===== config.mk =====
export PLATFORM = ihp-sg13g2
export DESIGN_NAME = frame_buffer_scheduler
export DESIGN_NICKNAME = d
export VERILOG_FILES = /design/src/rtl/fbs_pkg.sv /design/src/rtl/frame_addr_counter.sv /design/src/rtl/frame_buffer_scheduler.sv
export SDC_FILE = /design/constraint.sdc
export NUM_CORES = 1
export LEC_CHECK = 0
export BUFFER_PORTS_ARGS = -buffer_cell sg13g2_buf_2
export CAP_MARGIN = 20
export CORE_MARGIN = 22
export CORE_UTILIZATION = 55
export DETAILED_ROUTE_END_ITERATION = 7
export PLACE_DENSITY = 0.82
export SLEW_MARGIN = 20
export SYNTH_ARGS = -nofsm -noshare
export SYNTH_HDL_FRONTEND = slang
export SYNTH_HIERARCHICAL = 1
export SYNTH_SLANG_ARGS = --single-unit

===== constraint.sdc =====
create_clock -name clk_i -period 4.2 [get_ports clk_i]
set_clock_uncertainty 0.1 [all_clocks]
set_input_delay 0.21 -clock clk_i [delete_from_list [all_inputs] [get_ports clk_i]]
set_output_delay 0.21 -clock clk_i [all_outputs]
set_load 0.02 [all_outputs]

===== src/rtl/fbs_pkg.sv =====
// Shared types for the frame buffer scheduler: FSM states, grant encoding
// and the default BRAM word-address width.
package fbs_pkg;

    localparam int unsigned ADDR_WIDTH_DEF = 32;

    typedef enum logic [1:0] {
        S_IDLE,
        S_FILL,
        S_STREAM
    } state_e;

    typedef enum logic [1:0] {
        GNT_NONE,
        GNT_WR,
        GNT_RD
    } grant_e;

endpackage


===== src/rtl/frame_addr_counter.sv =====
// Frame-relative address pointer. It advances on en_i and returns to 0 after
// frame_size_i-1. clr_i takes priority over en_i. wrap_o flags the access
// that wraps the pointer.
module frame_addr_counter #(
    parameter int unsigned AW = 32
) (
    input  logic          clk_i,
    input  logic          resetn_i,
    input  logic          en_i,
    input  logic          clr_i,
    input  logic [AW-1:0] frame_size_i,
    output logic [AW-1:0] addr_o,
    output logic          wrap_o
);

    logic [AW-1:0] addr_q;
    logic [AW-1:0] addr_d;

    assign wrap_o = en_i && (addr_q == frame_size_i - AW'(1));
    assign addr_o = addr_q;

    // next pointer: clear, wrap or increment
    always_comb begin
        addr_d = addr_q;
        if (clr_i) begin
            addr_d = '0;
        end else if (en_i) begin
            addr_d = wrap_o ? '0 : addr_q + AW'(1);
        end
    end

    // pointer register
    always_ff @(posedge clk_i or negedge resetn_i) begin
        if (!resetn_i) begin
            addr_q <= '0;
        end else begin
            addr_q <= addr_d;
        end
    end

endmodule


===== src/rtl/frame_buffer_scheduler.sv =====
// Shares one BRAM port between the camera drain (writes) and the HDMI refill
// (reads). Display reads are held off until a full frame has been written.
// Optional build macro: FBS_RR_ARB_EN selects round-robin arbitration in place
// of fixed write priority.
//
// state    | meaning
// S_IDLE   | no grants; frame size tracks width*depth until both are nonzero
// S_FILL   | first frame being written, no reads
// S_STREAM | writes and reads, write wrap re-latches the geometry
module frame_buffer_scheduler
    import fbs_pkg::*;
#(
    parameter int unsigned ADDR_WIDTH = ADDR_WIDTH_DEF
) (
    input  logic                  clk_i,
    input  logic                  resetn_i,
    input  logic [15:0]           resolution_width_i,
    input  logic [15:0]           resolution_depth_i,
    input  logic                  cam_empty_i,
    input  logic                  hdmi_full_i,
    output logic                  cam_rd_o,
    output logic                  bram_wr_o,
    output logic [ADDR_WIDTH-1:0] addr_wr_o,
    output logic                  bram_rd_o,
    output logic [ADDR_WIDTH-1:0] addr_rd_o,
    output logic                  hdmi_wr_o,
    output logic                  frame_done_o,
    output logic                  page_valid_o
);

    state_e                  state_q, state_d;
    logic [ADDR_WIDTH-1:0]   frame_size_q, frame_size_d;
    logic                    page_valid_q, page_valid_d;
    logic                    frame_done_q, frame_done_d;
    logic                    hdmi_wr_q, hdmi_wr_d;

    logic [ADDR_WIDTH-1:0]   frame_size_new;
    logic                    dims_ok;
    logic                    wr_req, rd_req;
    grant_e                  gnt;
    logic                    wr_wrap;
    logic                    rd_wrap_unused;
    logic                    zero_clr;

    // product is taken modulo 2^ADDR_WIDTH
    assign frame_size_new = ADDR_WIDTH'(resolution_width_i) * ADDR_WIDTH'(resolution_depth_i);
    assign dims_ok        = (|resolution_width_i) && (|resolution_depth_i);

    assign wr_req = !cam_empty_i && ((state_q == S_FILL) || (state_q == S_STREAM));
    assign rd_req = (state_q == S_STREAM) && !hdmi_full_i;

`ifdef FBS_RR_ARB_EN
    // 0: write was granted last, 1: read was granted last
    logic last_grant_q, last_grant_d;

    // remember the most recent grant
    always_comb begin
        last_grant_d = last_grant_q;
        if (gnt == GNT_WR) begin
            last_grant_d = 1'b0;
        end else if (gnt == GNT_RD) begin
            last_grant_d = 1'b1;
        end
    end

    // last-grant register
    always_ff @(posedge clk_i or negedge resetn_i) begin
        if (!resetn_i) begin
            last_grant_q <= 1'b0;
        end else begin
            last_grant_q <= last_grant_d;
        end
    end
`endif

    // single-port arbitration, at most one grant per cycle
    always_comb begin
        gnt = GNT_NONE;
        if (wr_req && rd_req) begin
`ifdef FBS_RR_ARB_EN
            gnt = last_grant_q ? GNT_WR : GNT_RD;
`else
            gnt = GNT_WR;
`endif
        end else if (wr_req) begin
            gnt = GNT_WR;
        end else if (rd_req) begin
            gnt = GNT_RD;
        end
    end

    assign bram_wr_o = (gnt == GNT_WR);
    assign cam_rd_o  = bram_wr_o;
    assign bram_rd_o = (gnt == GNT_RD);

    // state transitions and geometry re-latch at every write wrap
    always_comb begin
        state_d      = state_q;
        frame_size_d = frame_size_q;
        page_valid_d = page_valid_q;
        zero_clr     = 1'b0;
        case (state_q)
            S_IDLE: begin
                frame_size_d = frame_size_new;
                if (dims_ok) begin
                    state_d = S_FILL;
                end
            end
            S_FILL, S_STREAM: begin
                if (wr_wrap) begin
                    frame_size_d = frame_size_new;
                    if (!dims_ok) begin
                        state_d      = S_IDLE;
                        page_valid_d = 1'b0;
                        zero_clr     = 1'b1;
                    end else if (state_q == S_FILL) begin
                        state_d      = S_STREAM;
                        page_valid_d = 1'b1;
                    end
                end
            end
            default: state_d = S_IDLE;
        endcase
    end

    assign frame_done_d = wr_wrap;
    assign hdmi_wr_d    = bram_rd_o;

    // control registers
    always_ff @(posedge clk_i or negedge resetn_i) begin
        if (!resetn_i) begin
            state_q      <= S_IDLE;
            frame_size_q <= '0;
            page_valid_q <= 1'b0;
            frame_done_q <= 1'b0;
            hdmi_wr_q    <= 1'b0;
        end else begin
            state_q      <= state_d;
            frame_size_q <= frame_size_d;
            page_valid_q <= page_valid_d;
            frame_done_q <= frame_done_d;
            hdmi_wr_q    <= hdmi_wr_d;
        end
    end

    assign page_valid_o = page_valid_q;
    assign frame_done_o = frame_done_q;
    assign hdmi_wr_o    = hdmi_wr_q;

    frame_addr_counter #(.AW(ADDR_WIDTH)) u_wr_ptr (
        .clk_i        (clk_i),
        .resetn_i     (resetn_i),
        .en_i         (bram_wr_o),
        .clr_i        (zero_clr),
        .frame_size_i (frame_size_q),
        .addr_o       (addr_wr_o),
        .wrap_o       (wr_wrap)
    );

    // the read pointer restarts with the write pointer on every geometry re-latch
    frame_addr_counter #(.AW(ADDR_WIDTH)) u_rd_ptr (
        .clk_i        (clk_i),
        .resetn_i     (resetn_i),
        .en_i         (bram_rd_o),
        .clr_i        (wr_wrap),
        .frame_size_i (frame_size_q),
        .addr_o       (addr_rd_o),
        .wrap_o       (rd_wrap_unused)
    );

endmodule

# Word-level counts from Yosys, hierarchy flattened
# Cells that the tools add are included.
dict set report totals {
  register_bits 101
  latch_bits 0
  mem_bits_rw 0
  romBits 0
  in_bits 36
  out_inout_bits 70
  word_cells 61
  n_memories 0
}
dict set report classes {
  addsub 3
  multipliers 1
  div_mod_pow 0
  order_cmp 0
  eq_ne 10
  shift 0
  mux 21
  bitwise_logic 0
  n_reduce_logical 19
}
# cell count
set ops {}
lappend ops {{32-bit two-way mux} 7}
lappend ops {{32-bit by 1-bit adder with 32-bit output, second input constant} 2}
lappend ops {{32-bit == test} 2}
lappend ops {{32-bit one-hot mux with 2 select lines} 1}
lappend ops {{16-bit by 16-bit multiplier with 32-bit output} 1}
lappend ops {{16-bit OR reduction} 2}
lappend ops {{32-bit by 1-bit subtractor with 32-bit output, second input constant} 1}
lappend ops {{2-bit two-way mux} 7}
lappend ops {{1-bit logical AND} 6}
lappend ops {{3-bit AND reduction} 2}
lappend ops {{2-bit nonzero test} 3}
lappend ops {{1-bit two-way mux} 5}
lappend ops {{2-bit by 1-bit == test with 1-bit output, second input constant} 2}
lappend ops {{2-bit == test, second input constant} 2}
lappend ops {{2-bit != test, second input constant} 2}
lappend ops {{2-bit one-hot mux with 2 select lines} 1}
lappend ops {{3-bit != test, second input constant} 1}
lappend ops {{1-bit logical NOT} 2}
lappend ops {{2-bit logical NOT} 1}
lappend ops {{2-bit by 1-bit != test with 1-bit output, second input constant} 1}
lappend ops {{2-bit AND reduction} 1}
lappend ops {{2-bit OR reduction} 1}
lappend ops {{1-bit logical OR} 1}

# Logic depth before layout (Yosys ltp)
# Gate-level depths: netlist (run 1).
dict set report depth {
  ltp_word 10
  ltp_mapped 29
  depth_no_buf 21
}

# Modules after synthesis
# The synthesis (run 1) kept the hierarchy.
# mod n_inst cells_each area_each_um2 seq_area_each_um2
set modules_own_cells {}
lappend modules_own_cells {frame_buffer_scheduler 1 2197 23550.6 1812.6}
lappend modules_own_cells {frame_addr_counter 2 470 5936.1 1567.6}

# Least setup slack after synthesis (run 1)
# No wires, ideal clock.
dict set report synth_path {
  path_type {input to register}
  start {input port resolution_width_i[2]}
  end {register frame_size_q[30]}
  setup_ns 0.126
  t_arrival_ns 3.298
  t_required_ns 3.974
  slack_ns 0.676
  stages 27
  n_path_buf 7
  path_cell_list {buf_2 buf_4 buf_2 buf_2 nand4_1 o21ai_1 xnor2_1 xnor2_1 buf_1 xor2_1 mux2_1 o21ai_1 nand3b_1 a221oi_1 buf_1 a221oi_1 a22oi_1 nand4_1 buf_4 a21o_2 a21oi_2 o21ai_1 o21ai_1 o21ai_1 a22oi_1 xor2_1 o21ai_1}
}
dict set report synth_via {
  elab_chain_cells 3
}
# item line
set synth_lines {}
lappend synth_lines {{start: declaration} frame_buffer_scheduler.sv:17} ;# input logic [15:0] resolution_width_i,
lappend synth_lines {{16-bit by 16-bit multiplier with 32-bit output *} frame_buffer_scheduler.sv:46} ;# assign frame_size_new = ADDR_WIDTH'(resolution_width_i) * ADDR_WIDTH'(resolution_depth_i);
lappend synth_lines {{32-bit two-way mux} frame_buffer_scheduler.sv:110} ;# if (wr_wrap) begin
lappend synth_lines {{32-bit one-hot mux with 2 select lines *} frame_buffer_scheduler.sv:102} ;# case (state_q)
lappend synth_lines {{end signal: assignment} frame_buffer_scheduler.sv:139} ;# frame_size_q <= frame_size_d;
lappend synth_lines {{end: declaration} frame_buffer_scheduler.sv:32} ;# logic [ADDR_WIDTH-1:0] frame_size_q, frame_size_d;
# Mark *: on every way between the ends. The rest lies on a longest branch, timed or not. The select of a mux whose other input is x is not followed.
# A chain may end at the register's enable or synchronous reset.

# Worst setup path after layout (run 1)
dict set report layout_path {
  start {input port resolution_width_i[4]}
  end {register frame_size_q[30]}
}
# The elaborated chain is that of the path after synthesis.

==> impl_results.md, run 1 <==
- WHS Path Cells: 2
- GP Congestion: between 0.5 and 0.6
- Syn avg cell area: about 11 µm²
- I/O Buffers: about 110
- Max cap viols: 0
- Total negative slack: 0 ps
- Overall routing resource usage: 0.110
- CTS max path bufs: 2
- Switch Pwr: 4.49 mW
- Syn Inst Count: 3124
- Clock power share: 0.093
- VDD IR max: 0.0134 V
- Critical Path Fanout Max: 8
- DR WL Metal3: 33600 µm
- Largest stage delay, worst path: 280 ps
- Slew headroom: 0.801
- Root Driver: buf_8
- R2R setup slack: 400 ps
- Vias in the first global route: 19800
- Final hold vios: 0
- CP max-delay cell: xnor2_1
- RR Endpoint: u_wr_ptr/addr_o[4]
- Starting Density: 0.559
- Die footprint: 88400 µm²
- WHS: 39.6 ps
- RSZ-0062 raised after global routing: false
- Hold crit path type: in -> reg
- Die Width: 297 µm
- Launching point of the worst reg2reg path: frame_size_q[3]
- Later-pin clock latency in the skew report: roughly 320 ps
- Worst setup EP type: flip-flop
- Crit path arrival time: between 3000 and 4000 ps
- H-tree Lvls: 4
- Filler cells: approximately 3600
- Period utilization: 0.923
- Failing checks: fanout limit
- Worst hold endpoint: hdmi_wr_o
- Post-CTS Hold Fix Bufs: 0
- Max-fanout violation count: 1
- Worst-Margin Slew: 499 ps
- Post-layout util: 0.572
- Tmin final: 3870 ps
- Slew Viols, Final: 0
- Reg2reg path depth: 15
- 1st-pass router iterations: 5
- Pwr Total: 9.46 mW
- CTS tree: done
- DRC: 0
- First-pass GRT wire length: around 120000 µm
- DR WL Metal4: 6660 µm
- Part of the power in registers: 0.197
- Vias/cell: a little under 7
- Total grt overflow: 0
- Antenna cell count: 0
- Core ar.: 63100 µm²
- Logic gate share of total power: 0.710
- Layout overhead on the synthesized area: 2.30%
- Synthesized area: 35300 µm²
- Iter 0 DRT Violations: 1958
- Status: finished with violations
- CTS buffer count: 17
- Share of cells above drive strength 1: 0.0515
- Num rows: 66
- Final wirelength: 77400 µm
- Final setup fails: 0
- Min-Delay Startpoint: hdmi_full_i
- Largest net degree at the start of global routing: 17
- Final #Nets: 3232
- Number of clock sinks: 101
- YS warnings: 5
- Hpwl dp: 64000 µm
- Post-route ant nets: 0
- P per Cell Area: 262 nW/µm²
- Metal2 WL: ~37000 µm
- Die Height: 297 µm
- Initial antenna violation count: 0
- P_leak: around 1900 nW
- Switching Fraction: 0.475
- IO Pins: 106
- WL per Instance: 24.1 µm
- CP startpoint kind: primary input
- # Taps: 0
- CP dominant cell by count: o21ai_1
- Vias: 21800
- Clk pin slew, worst setup/hold paths: 30 ps
- Syn nets: 3160
- Internal: 4.96 mW
- Crit-path cells: buf_2, buf_1, nand2_1, xor2_1, xnor2_1, xnor2_1, xnor2_1, a221oi_1, o21ai_1, a21o_1, nand4_1, a221oi_1, o21ai_1, a22oi_1, nand4_1, a21o_2, a21oi_2, o21ai_1, o21ai_1, o21ai_1, a22oi_1, xor2_1, o21ai_1
- Max Freq: 258 MHz
- Crit path kind: in -> reg
- Required time worst endpoint: 4270 ps
flip-flops by register name (all words and copies together) (netlist names):
signal           cells
state_q              2
page_valid_o         1
frame_done_o         1
u_wr_ptr/addr_o     32
hdmi_wr_o            1
u_rd_ptr/addr_o     32
frame_size_q        32
cells in the final DEF, fill, tap and decap left out, types with 15 or more instances in the layout:
cell	count
a21o_1	60
a21oi_1	152
a221oi_1	28
a22oi_1	89
and2_1	103
and3_1	23
and4_1	15
buf_1	225
buf_16	16
buf_2	120
dfrbpq_1	101
inv_1	120
mux2_1	35
nand2_1	483
nand2b_1	76
nand3_1	102
nand4_1	82
nor2_1	192
nor2b_1	53
nor3_1	114
nor4_1	47
o21ai_1	312
or2_1	72
or3_1	19
or4_1	22
xnor2_1	367
xor2_1	137
area by class of cell:
class,instances,area (µm²),share of cell area
clock inverters,11,59.9,0.00166
inverters,110,601,0.0166
repair buffers,350,2830,0.0784
flip-flops and latches,101,4950,0.137
multi-input cells,2616,26900,0.745
clock buffers,17,749,0.0208
power by group through the flow:
stage                     sequential [mW]  clock, mW  combinational, mW
after global placement               1.86          0               6.29
after detailed placement             1.87          0               6.57
after global routing                 1.90      0.929               7.38
after CTS                            1.86      0.885               6.60
final                                1.87      0.880               6.71
after floorplan                      1.85          0               5.46
stage by stage:
step	instances	worst slack (ps)	area (µm²)
detailed placement	3171	53.7	35200
CTS	3199	367	36000
floorplan	3124	676	35300
global route	3205	7.39	36100
finish	3205	325	36100
global placement	3171	247	35200
routing by layer:
layer	vias up	global-route usage	share of wire
Metal1	10700	-	-
Metal2	9833	0.276	0.48
Metal3	1246	0.170	0.43
Metal4	12	0.00543	0.086
Metal5	-	0	0.0011
worst max-delay path by stage:
stage | startpoint | end | slack (ps) | cells after the start
after floorplan | resolution_width_i[2] | frame_size_q[30] | 680 | 27
after global placement | resolution_width_i[8] | frame_size_q[30] | 250 | 24
after global routing | resolution_depth_i[9] | frame_size_q[30] | 7 | 24
final | resolution_width_i[4] | frame_size_q[30] | 330 | 23
after CTS | resolution_width_i[4] | frame_size_q[30] | 370 | 23
after detailed placement | resolution_width_i[4] | frame_size_q[30] | 50 | 23
worst max-delay path: cells and delay by family:
family	cells	cell delay [ps]
compound gates	13	1840
buf+inv	2	320
xor+xnor	5	1000
simple gates	3	570
timing repair:
action                                  4_1_cts  5_1_grt
endpoints found under the setup margin        0        4
setup buffers                                 0        6
endpoints found under the hold margin         0        0
gates resized for setup                       0        1
Note: power is estimated with default switching activity, not from simulation.
==> run 2, diff against run 1 <==
--- a/config.mk
+++ b/config.mk
@@ -14,5 +14,4 @@
 export SLEW_MARGIN = 20
 export SYNTH_ARGS = -nofsm -noshare
 export SYNTH_HDL_FRONTEND = slang
-export SYNTH_HIERARCHICAL = 1
 export SYNTH_SLANG_ARGS = --single-unit
==> impl_results.md, run 2 <==
- Ys flop type: dfrbpq_1
- Largest cells by area after synthesis: xnor2_1 18%, dfrbpq_1 16%, nand2_1 9.9%
- Yosys reg bits: 101
- Worst setup EP type: flip-flop
- P_leak: 1510 nW (-19%)
- Overall routing resource usage: 0.113 (+0.00256)
- Max cap viols: 0 (unchanged)
- Final setup fails: 8 (+8)
- Num rows: 63 (-4.5%)
- Final hold vios: 0 (unchanged)
- Most common library cell in the layout ignoring fill and taps: buf_1
- CTS tree: done
- Critical Path Fanout Max: 3 (-5)
- Crit path kind: reg -> reg
- Hpwl dp: 56300 µm (-12%)
- H-tree Lvls: 4 (unchanged)
- Slew headroom: 0.873 (+0.0721)
- Final #Nets: 3232 (unchanged)
- R2R setup slack: -410 ps (-810 ps)
- # Taps: 0 (unchanged)
- Share of cells above drive strength 1: 0.102 (+0.0505)
- Pwr Total: 9.27 mW (-2.0%)
- Period utilization: 1.10 (+0.176)
- Syn avg cell area: 11.6 µm² (+2.7%)
- Die footprint: 80400 µm² (-9.0%)
- DRC: 0 (unchanged)
- CTS max path bufs: 2 (unchanged)
- Vias: 19900 (-8.9%)
- RSZ-0062 raised after global routing: true
- Crit path arrival time: 4690 ps (+740 ps)
- Max-fanout violation count: 1 (unchanged)
- 1st-pass router iterations: 5 (unchanged)
- Yosys cell types: 37
- Count leader, synth: nand2_1
- Worst-Margin Slew: 318 ps (-181 ps)
- Tmin final: 4610 ps (+740 ps)
- Post-layout util: 0.645 (+0.0731)
- Post-synthesis sequential area ratio: 0.157
- Starting Density: 0.554 (-0.00540)
- Post-synth top cells: 431 x nand2_1, 391 x xnor2_1, 212 x buf_1, 212 x o21ai_1, 206 x nor2_1
- WL per Instance: 23.0 µm (-4.6%)
- CP dominant cell by count: buf_1
- I/O Buffers: 105 (unchanged)
- Largest net degree at the start of global routing: 17 (unchanged)
- Number of clock sinks: 101 (unchanged)
- Total negative slack: -1930 ps (-1930 ps)
- First-pass GRT wire length: 112000 µm (-7.9%)
- Die Width: 284 µm (-4.6%)
- Filler cells: 2893 (-20%)
- P per Cell Area: 252 nW/µm² (-3.9%)
- Core ar.: 57000 µm² (-9.6%)
- Most frequent cells in the layout: 518 x buf_1, 411 x nand2_1, 391 x xnor2_1
- Layout overhead on the synthesized area: 16.5%
- Iter 0 DRT Violations: 1463 (-25%)
- Final wirelength: 73800 µm (-4.6%)
- YS warnings: 1 (-4)
- Syn Inst Count: 2723 (-13%)
- Vias/cell: 6.21 (-8.9%)
- Total grt overflow: 0 (unchanged)
- Final worst slack: -414 ps (-740 ps)
- Syn nets: 2759 (-13%)
- Pre-CTS setup slack: -291 ps (-345 ps)
- CTS buffer count: 17 (unchanged)
- Max Freq: 217 MHz (-16%)
- Slew Viols, Final: 0 (unchanged)
- Layout Cells excl Fill: 3205 (unchanged)
- Area share of the largest cell type after synthesis: 0.180
- Required time worst endpoint: 4280 ps (about the same)
- Largest stage delay, worst path: 260 ps (-20 ps)
- GP Congestion: 0.541 (+2.8%)
- VDD IR max: 0.00777 V (-42%)
- Initial antenna violation count: 0 (unchanged)
- Post-CTS Hold Fix Bufs: 0 (unchanged)
- Synthesized area: 31600 µm² (-10%)
- CP max-delay cell: or4_1
- IO Pins: 106 (unchanged)
- Status: finished with violations
- Root Driver: buf_8
- Antenna cell count: 0 (unchanged)
- Inst Count DP: 3035 (-4.3%)
- Failing checks: fanout limit, setup timing
- CP startpoint kind: flip-flop
- Die Height: 284 µm (-4.6%)
- Hold crit path type: in -> async
- Vias in the first global route: 18000 (-9.3%)
- Clk pin slew, worst setup/hold paths: 30 ps (about the same)
- Later-pin clock latency in the skew report: 310 ps (about the same)
- Synth area leader: xnor2_1
- Post-route ant nets: 0 (unchanged)
==> run 2: cell types whose count changed in the layout (fill, tap and decap cells not counted), sizes merged, moves of 49 or more <==
cell   before  now
xor2      137  186
nor3      116   58
nand2     487  432
o21ai     312  212
inv       121   67
buf       367  755
==> run 2: area by class of cell <==
class	count	area [µm²]	share of cell area
Clock buffer	17	749	0.0204
Clock inverter	11	59.9	0.00163
Inverter	56	305	0.00828
Sequential cell	101	4950	0.135
Multi-Input combinational cell	2282	24300	0.661
Timing Repair Buffer	738	6390	0.174
==> run 2: cells by family (layout without fill, tap and decap cells) <==
logic type,count (synthesis),after routing,synth area share
simple gates,1174,1174,0.316
xor+xnor,577,577,0.265
compound gates,488,488,0.153
buf+inv,340,822,0.0842
flops,101,101,0.157
mux,43,43,0.0247
==> run 2: stage by stage <==
step	cell area [µm²]	hold slack, ps
CTS	35300	42.1
detailed placement	34000	191
floorplan	31600	207
global route	36800	39.0
global placement	34000	176
finish	36800	54.1
==> run 2: worst paths after layout <==
kind,from,endpoint,depth (start not counted)
worst min-delay path,resetn_i,u_rd_ptr.addr_o[15],1
worst max-delay path,frame_size_q[1],frame_done_o,43
worst max register to register,frame_size_q[1],frame_done_o,43
worst min register to register,page_valid_o,page_valid_o,2
min in group clk_i,cam_empty_i,u_rd_ptr.addr_o[0],4
max in group asynchronous,resetn_i,frame_done_o,4
==> run 2: metal layers <==
layer	routed length [µm]	vias to the layer above	track usage
Metal1	-	9959	-
Metal5	211	-	0
Metal4	6760	32	0.0124
Metal2	37000	8823	0.285
Metal3	29900	1076	0.167
==> run 2: critical path: cells and delay by family (launching register included) <==
kind / cells / cell delay, ps
AO/OA/AOI/OAI: 2 / 150
buffers and inverters: 32 / 2390
flip-flops: 1 / 190
AND/OR/NAND/NOR: 9 / 1640
==> run 2: timing repair <==
action | CTS | global route
gates resized for setup | 18 | 150
setup endpoints to repair | 7 | 28
gates cloned | 0 | 0
endpoints found under the hold margin | 0 | 0
pin swaps | 26 | 161
setup buffers | 50 | 99
==> run 2: power breakdown <==
part	total, mW	switching, mW	internal, mW
registers	1.67	0.163	1.50
clock network	0.871	0.292	0.578
logic	6.73	3.69	3.04
==> run 3, diff against run 2 <==
--- a/config.mk
+++ b/config.mk
@@ -5,12 +5,13 @@
 export SDC_FILE = /design/constraint.sdc
 export NUM_CORES = 1
 export LEC_CHECK = 0
+export ABC_AREA = 1
 export BUFFER_PORTS_ARGS = -buffer_cell sg13g2_buf_2
 export CAP_MARGIN = 20
 export CORE_MARGIN = 22
 export CORE_UTILIZATION = 55
 export DETAILED_ROUTE_END_ITERATION = 7
-export PLACE_DENSITY = 0.82
+export PLACE_DENSITY = 0.83
 export SLEW_MARGIN = 20
 export SYNTH_ARGS = -nofsm -noshare
 export SYNTH_HDL_FRONTEND = slang
==> constraint.sdc (replaced) <==
create_clock -name clk_i -period 5.15 [get_ports clk_i]
set_clock_uncertainty 0.1 [all_clocks]
set_input_delay 0.2575 -clock clk_i [delete_from_list [all_inputs] [get_ports clk_i]]
set_output_delay 0.2575 -clock clk_i [all_outputs]
set_load 0.02 [all_outputs]
==> impl_results.md, run 3 <==
- Antenna cell count: 0 (unchanged)
- XOR/XNOR Fraction of Synth Area: 0.272 (+0.00712)
- H-tree Lvls: 4 (unchanged)
- Num rows: 59 (-6.3%)
- Syn nets: 2568 (-6.9%)
- Critical Path Fanout Max: 8 (+5)
- CTS max path bufs: 2 (unchanged)
- Synthesized area: 28200 µm² (-11%)
- First-pass GRT wire length: 84300 µm (-25%)
- Crit path depth: 52 (+21%)
- Post-route ant nets: 0 (unchanged)
- CP startpoint kind: flip-flop
- IO Pins: 106 (unchanged)
- Vias: 15100 (-24%)
- Starting Density: 0.559 (+0.00554)
- CP top delay family: simple AND/OR/NAND/NOR gates
- Count leader, synth: nand2_1
- Filler cells: 2922 (+1.0%)
- Max cap viols: 0 (unchanged)
- RR Endpoint: frame_size_q[9]
- Slew headroom: 0.783 (-0.0905)
- Final wirelength: 51600 µm (-30%)
- Hold crit path type: in -> async
- Final setup fails: 0 (-8)
- Area share of the largest cell type after synthesis: 0.175 (-0.00423)
- YS warnings: 1 (unchanged)
- Layout overhead on the synthesized area: 4.01%
- Die Width: 270 µm (-4.7%)
- Clk pin slew, worst setup/hold paths: 30 ps (about the same)
- Reg2reg path depth: 52 (+21%)
- Pwr Total: 6.59 mW (-29%)
- VDD IR max: 0.0131 V (+69%)
- Iter 0 DRT Violations: 690 (-53%)
- Final hold vios: 0 (unchanged)
- Largest family of logic cells by synthesized area: simple AND/OR/NAND/NOR gates
- Final worst slack: 487 ps (+902 ps)
- Crit path arrival time: 4740 ps (+50 ps)
- Post-CTS Resized: 0 (-18)
- Vias in the first global route: 14500 (-19%)
- GP Congestion: 0.522 (-3.5%)
- Layout Cells excl Fill: 2659 (-17%)
- Status: finished with violations
- Root Driver: buf_8
- CP dominant cell by count: nor2_2
- WHS: 81.1 ps (+27.0 ps)
- Largest cells by area after synthesis: dfrbpq_1 18%, xnor2_1 15%, nand2_1 13%
- Post-layout util: 0.582 (-0.0634)
- Die footprint: 73100 µm² (-9.1%)
- Internal: 3.71 mW (-28%)
- Final #Nets: 2686 (-17%)
- CTS tree: done
- Crit path kind: reg -> reg
- Required time worst endpoint: 5230 ps (+950 ps)
- WL per Instance: 19.4 µm (-16%)
- Overall routing resource usage: 0.0924 (-0.0202)
- Part of the power in registers: 0.203 (+0.023)
- R2R setup slack: 490 ps (+900 ps)
- Synth area leader: dfrbpq_1
- Number of clock sinks: 101 (unchanged)
- Pre-CTS setup slack: 488 ps (+779 ps)
- Launching point of the worst reg2reg path: frame_size_q[0]
- DRC: 0 (unchanged)
- CTS buffer count: 17 (unchanged)
- Switch Pwr: 2.87 mW (-31%)
- Worst-Margin Slew: 545 ps (+227 ps)
- CP max-delay cell: nor4_2
- Postcts setup bufs: 0 (-100%)
- Initial antenna violation count: 0 (unchanged)
- Worst path bufs/invs: 18 (-44%)
- Total grt overflow: 0 (unchanged)
- Ys flop type: dfrbpq_1
- Worst setup EP type: flip-flop
- Later-pin clock latency in the skew report: 300 ps (about the same)
- Period utilization: 0.905 (-0.193)
- Slew Viols, Final: 0 (unchanged)
- P per Cell Area: 225 nW/µm² (-11%)
- Post-CTS Hold Fix Bufs: 0 (unchanged)
- RSZ-0062 raised after global routing: false
- Complex-gate fraction of the synthesized area: 0.0964 (-0.0566)
- Largest stage delay, worst path: 270 ps (about the same)
- Yosys reg bits: 101 (unchanged)
- Share of cells above drive strength 1: 0.0775 (-0.0246)
- Clock power share: 0.106 (+0.012)
- Max Freq: 214 MHz (-1.0%)
- Post-synthesis sequential area ratio: 0.175 (+0.0188)
- Mux share of post-synthesis cell area: 0 (-0.0247)
- Switching Fraction: 0.436 (-0.0106)
- Placed Area: 28500 µm² (-16%)
- Inst Count DP: 2628 (-13%)
- 1st-pass router iterations: 5 (unchanged)
- # Taps: 0 (unchanged)
- Tmin final: 4660 ps (+48.2 ps)
- Logic gate share of total power: 0.691 (-0.035)
- Simple-Gate Fraction of Synth Area: 0.343 (+0.0265)
- Most common library cell in the layout ignoring fill and taps: nand2_1
- Syn avg cell area: 11.1 µm² (-4.0%)
- Syn Inst Count: 2532 (-7.0%)
- Core ar.: 50400 µm² (-12%)
- Final instance area: 29300 µm² (-20%)
- Hpwl dp: 44800 µm (-20%)
- Post-synth top cells: 520 x nand2_1, 292 x xnor2_1, 287 x inv_1
- Die Height: 270 µm (-4.7%)
- Largest net degree at the start of global routing: 17 (unchanged)
- Total negative slack: 0 ps (+1930 ps)
- Vias/cell: 5.66 (-8.7%)
- Most frequent cells in the layout: 520 x nand2_1, 298 x inv_1, 292 x xnor2_1
- Failing checks: fanout limit
- Yosys cell types: 33 (-11%)
- P_leak: 1450 nW (-4.2%)
- Max-fanout violation count: 1 (unchanged)
- I/O Buffers: 105 (unchanged)
## run 3: logic make-up (layout without fill, tap and decap cells)
kind of cell,Yosys count,count (layout)
flops,101,101
xor+xnor,529,529
compound gates,286,286
simple gates,1188,1188
buf+inv,428,555
## run 3: area by class of cell
class                           instances  area (µm²)  share of cell area
Multi-Input combinational cell       2003       20100               0.684
Clock inverter                         11        59.9             0.00204
Clock buffer                           17         749              0.0256
Inverter                              311        1750              0.0596
Sequential cell                       101        4950               0.169
Timing Repair Buffer                  216        1760              0.0601
## run 3: worst max path at each step
stage	from	end	slack, ps
detailed placement	frame_size_q[0]	frame_size_q[8]	490
floorplan	frame_size_q[0]	frame_size_q[31]	1340
finish	frame_size_q[0]	frame_size_q[9]	490
global placement	frame_size_q[0]	frame_size_q[8]	690
global route	frame_size_q[0]	u_rd_ptr.addr_o[7]	40
CTS	frame_size_q[0]	frame_size_q[9]	440
## run 3: power groups by stage
stage	combinational (mW)	clock [mW]	sequential, mW
after floorplan	3.88	0	1.33
after global placement	4.36	0	1.34
after detailed placement	4.52	0	1.35
after CTS	4.54	0.706	1.34
after global routing	5.09	0.736	1.35
final	4.55	0.698	1.34
## run 3: per-layer routing
metal | GRT usage | wire length (µm) | up-vias
Metal3 | 0.150 | 23100 | 403
Metal1 | - | - | 8111
Metal5 | 0 | 22 | -
Metal4 | 0.00148 | 2180 | 2
Metal2 | 0.226 | 26300 | 6546
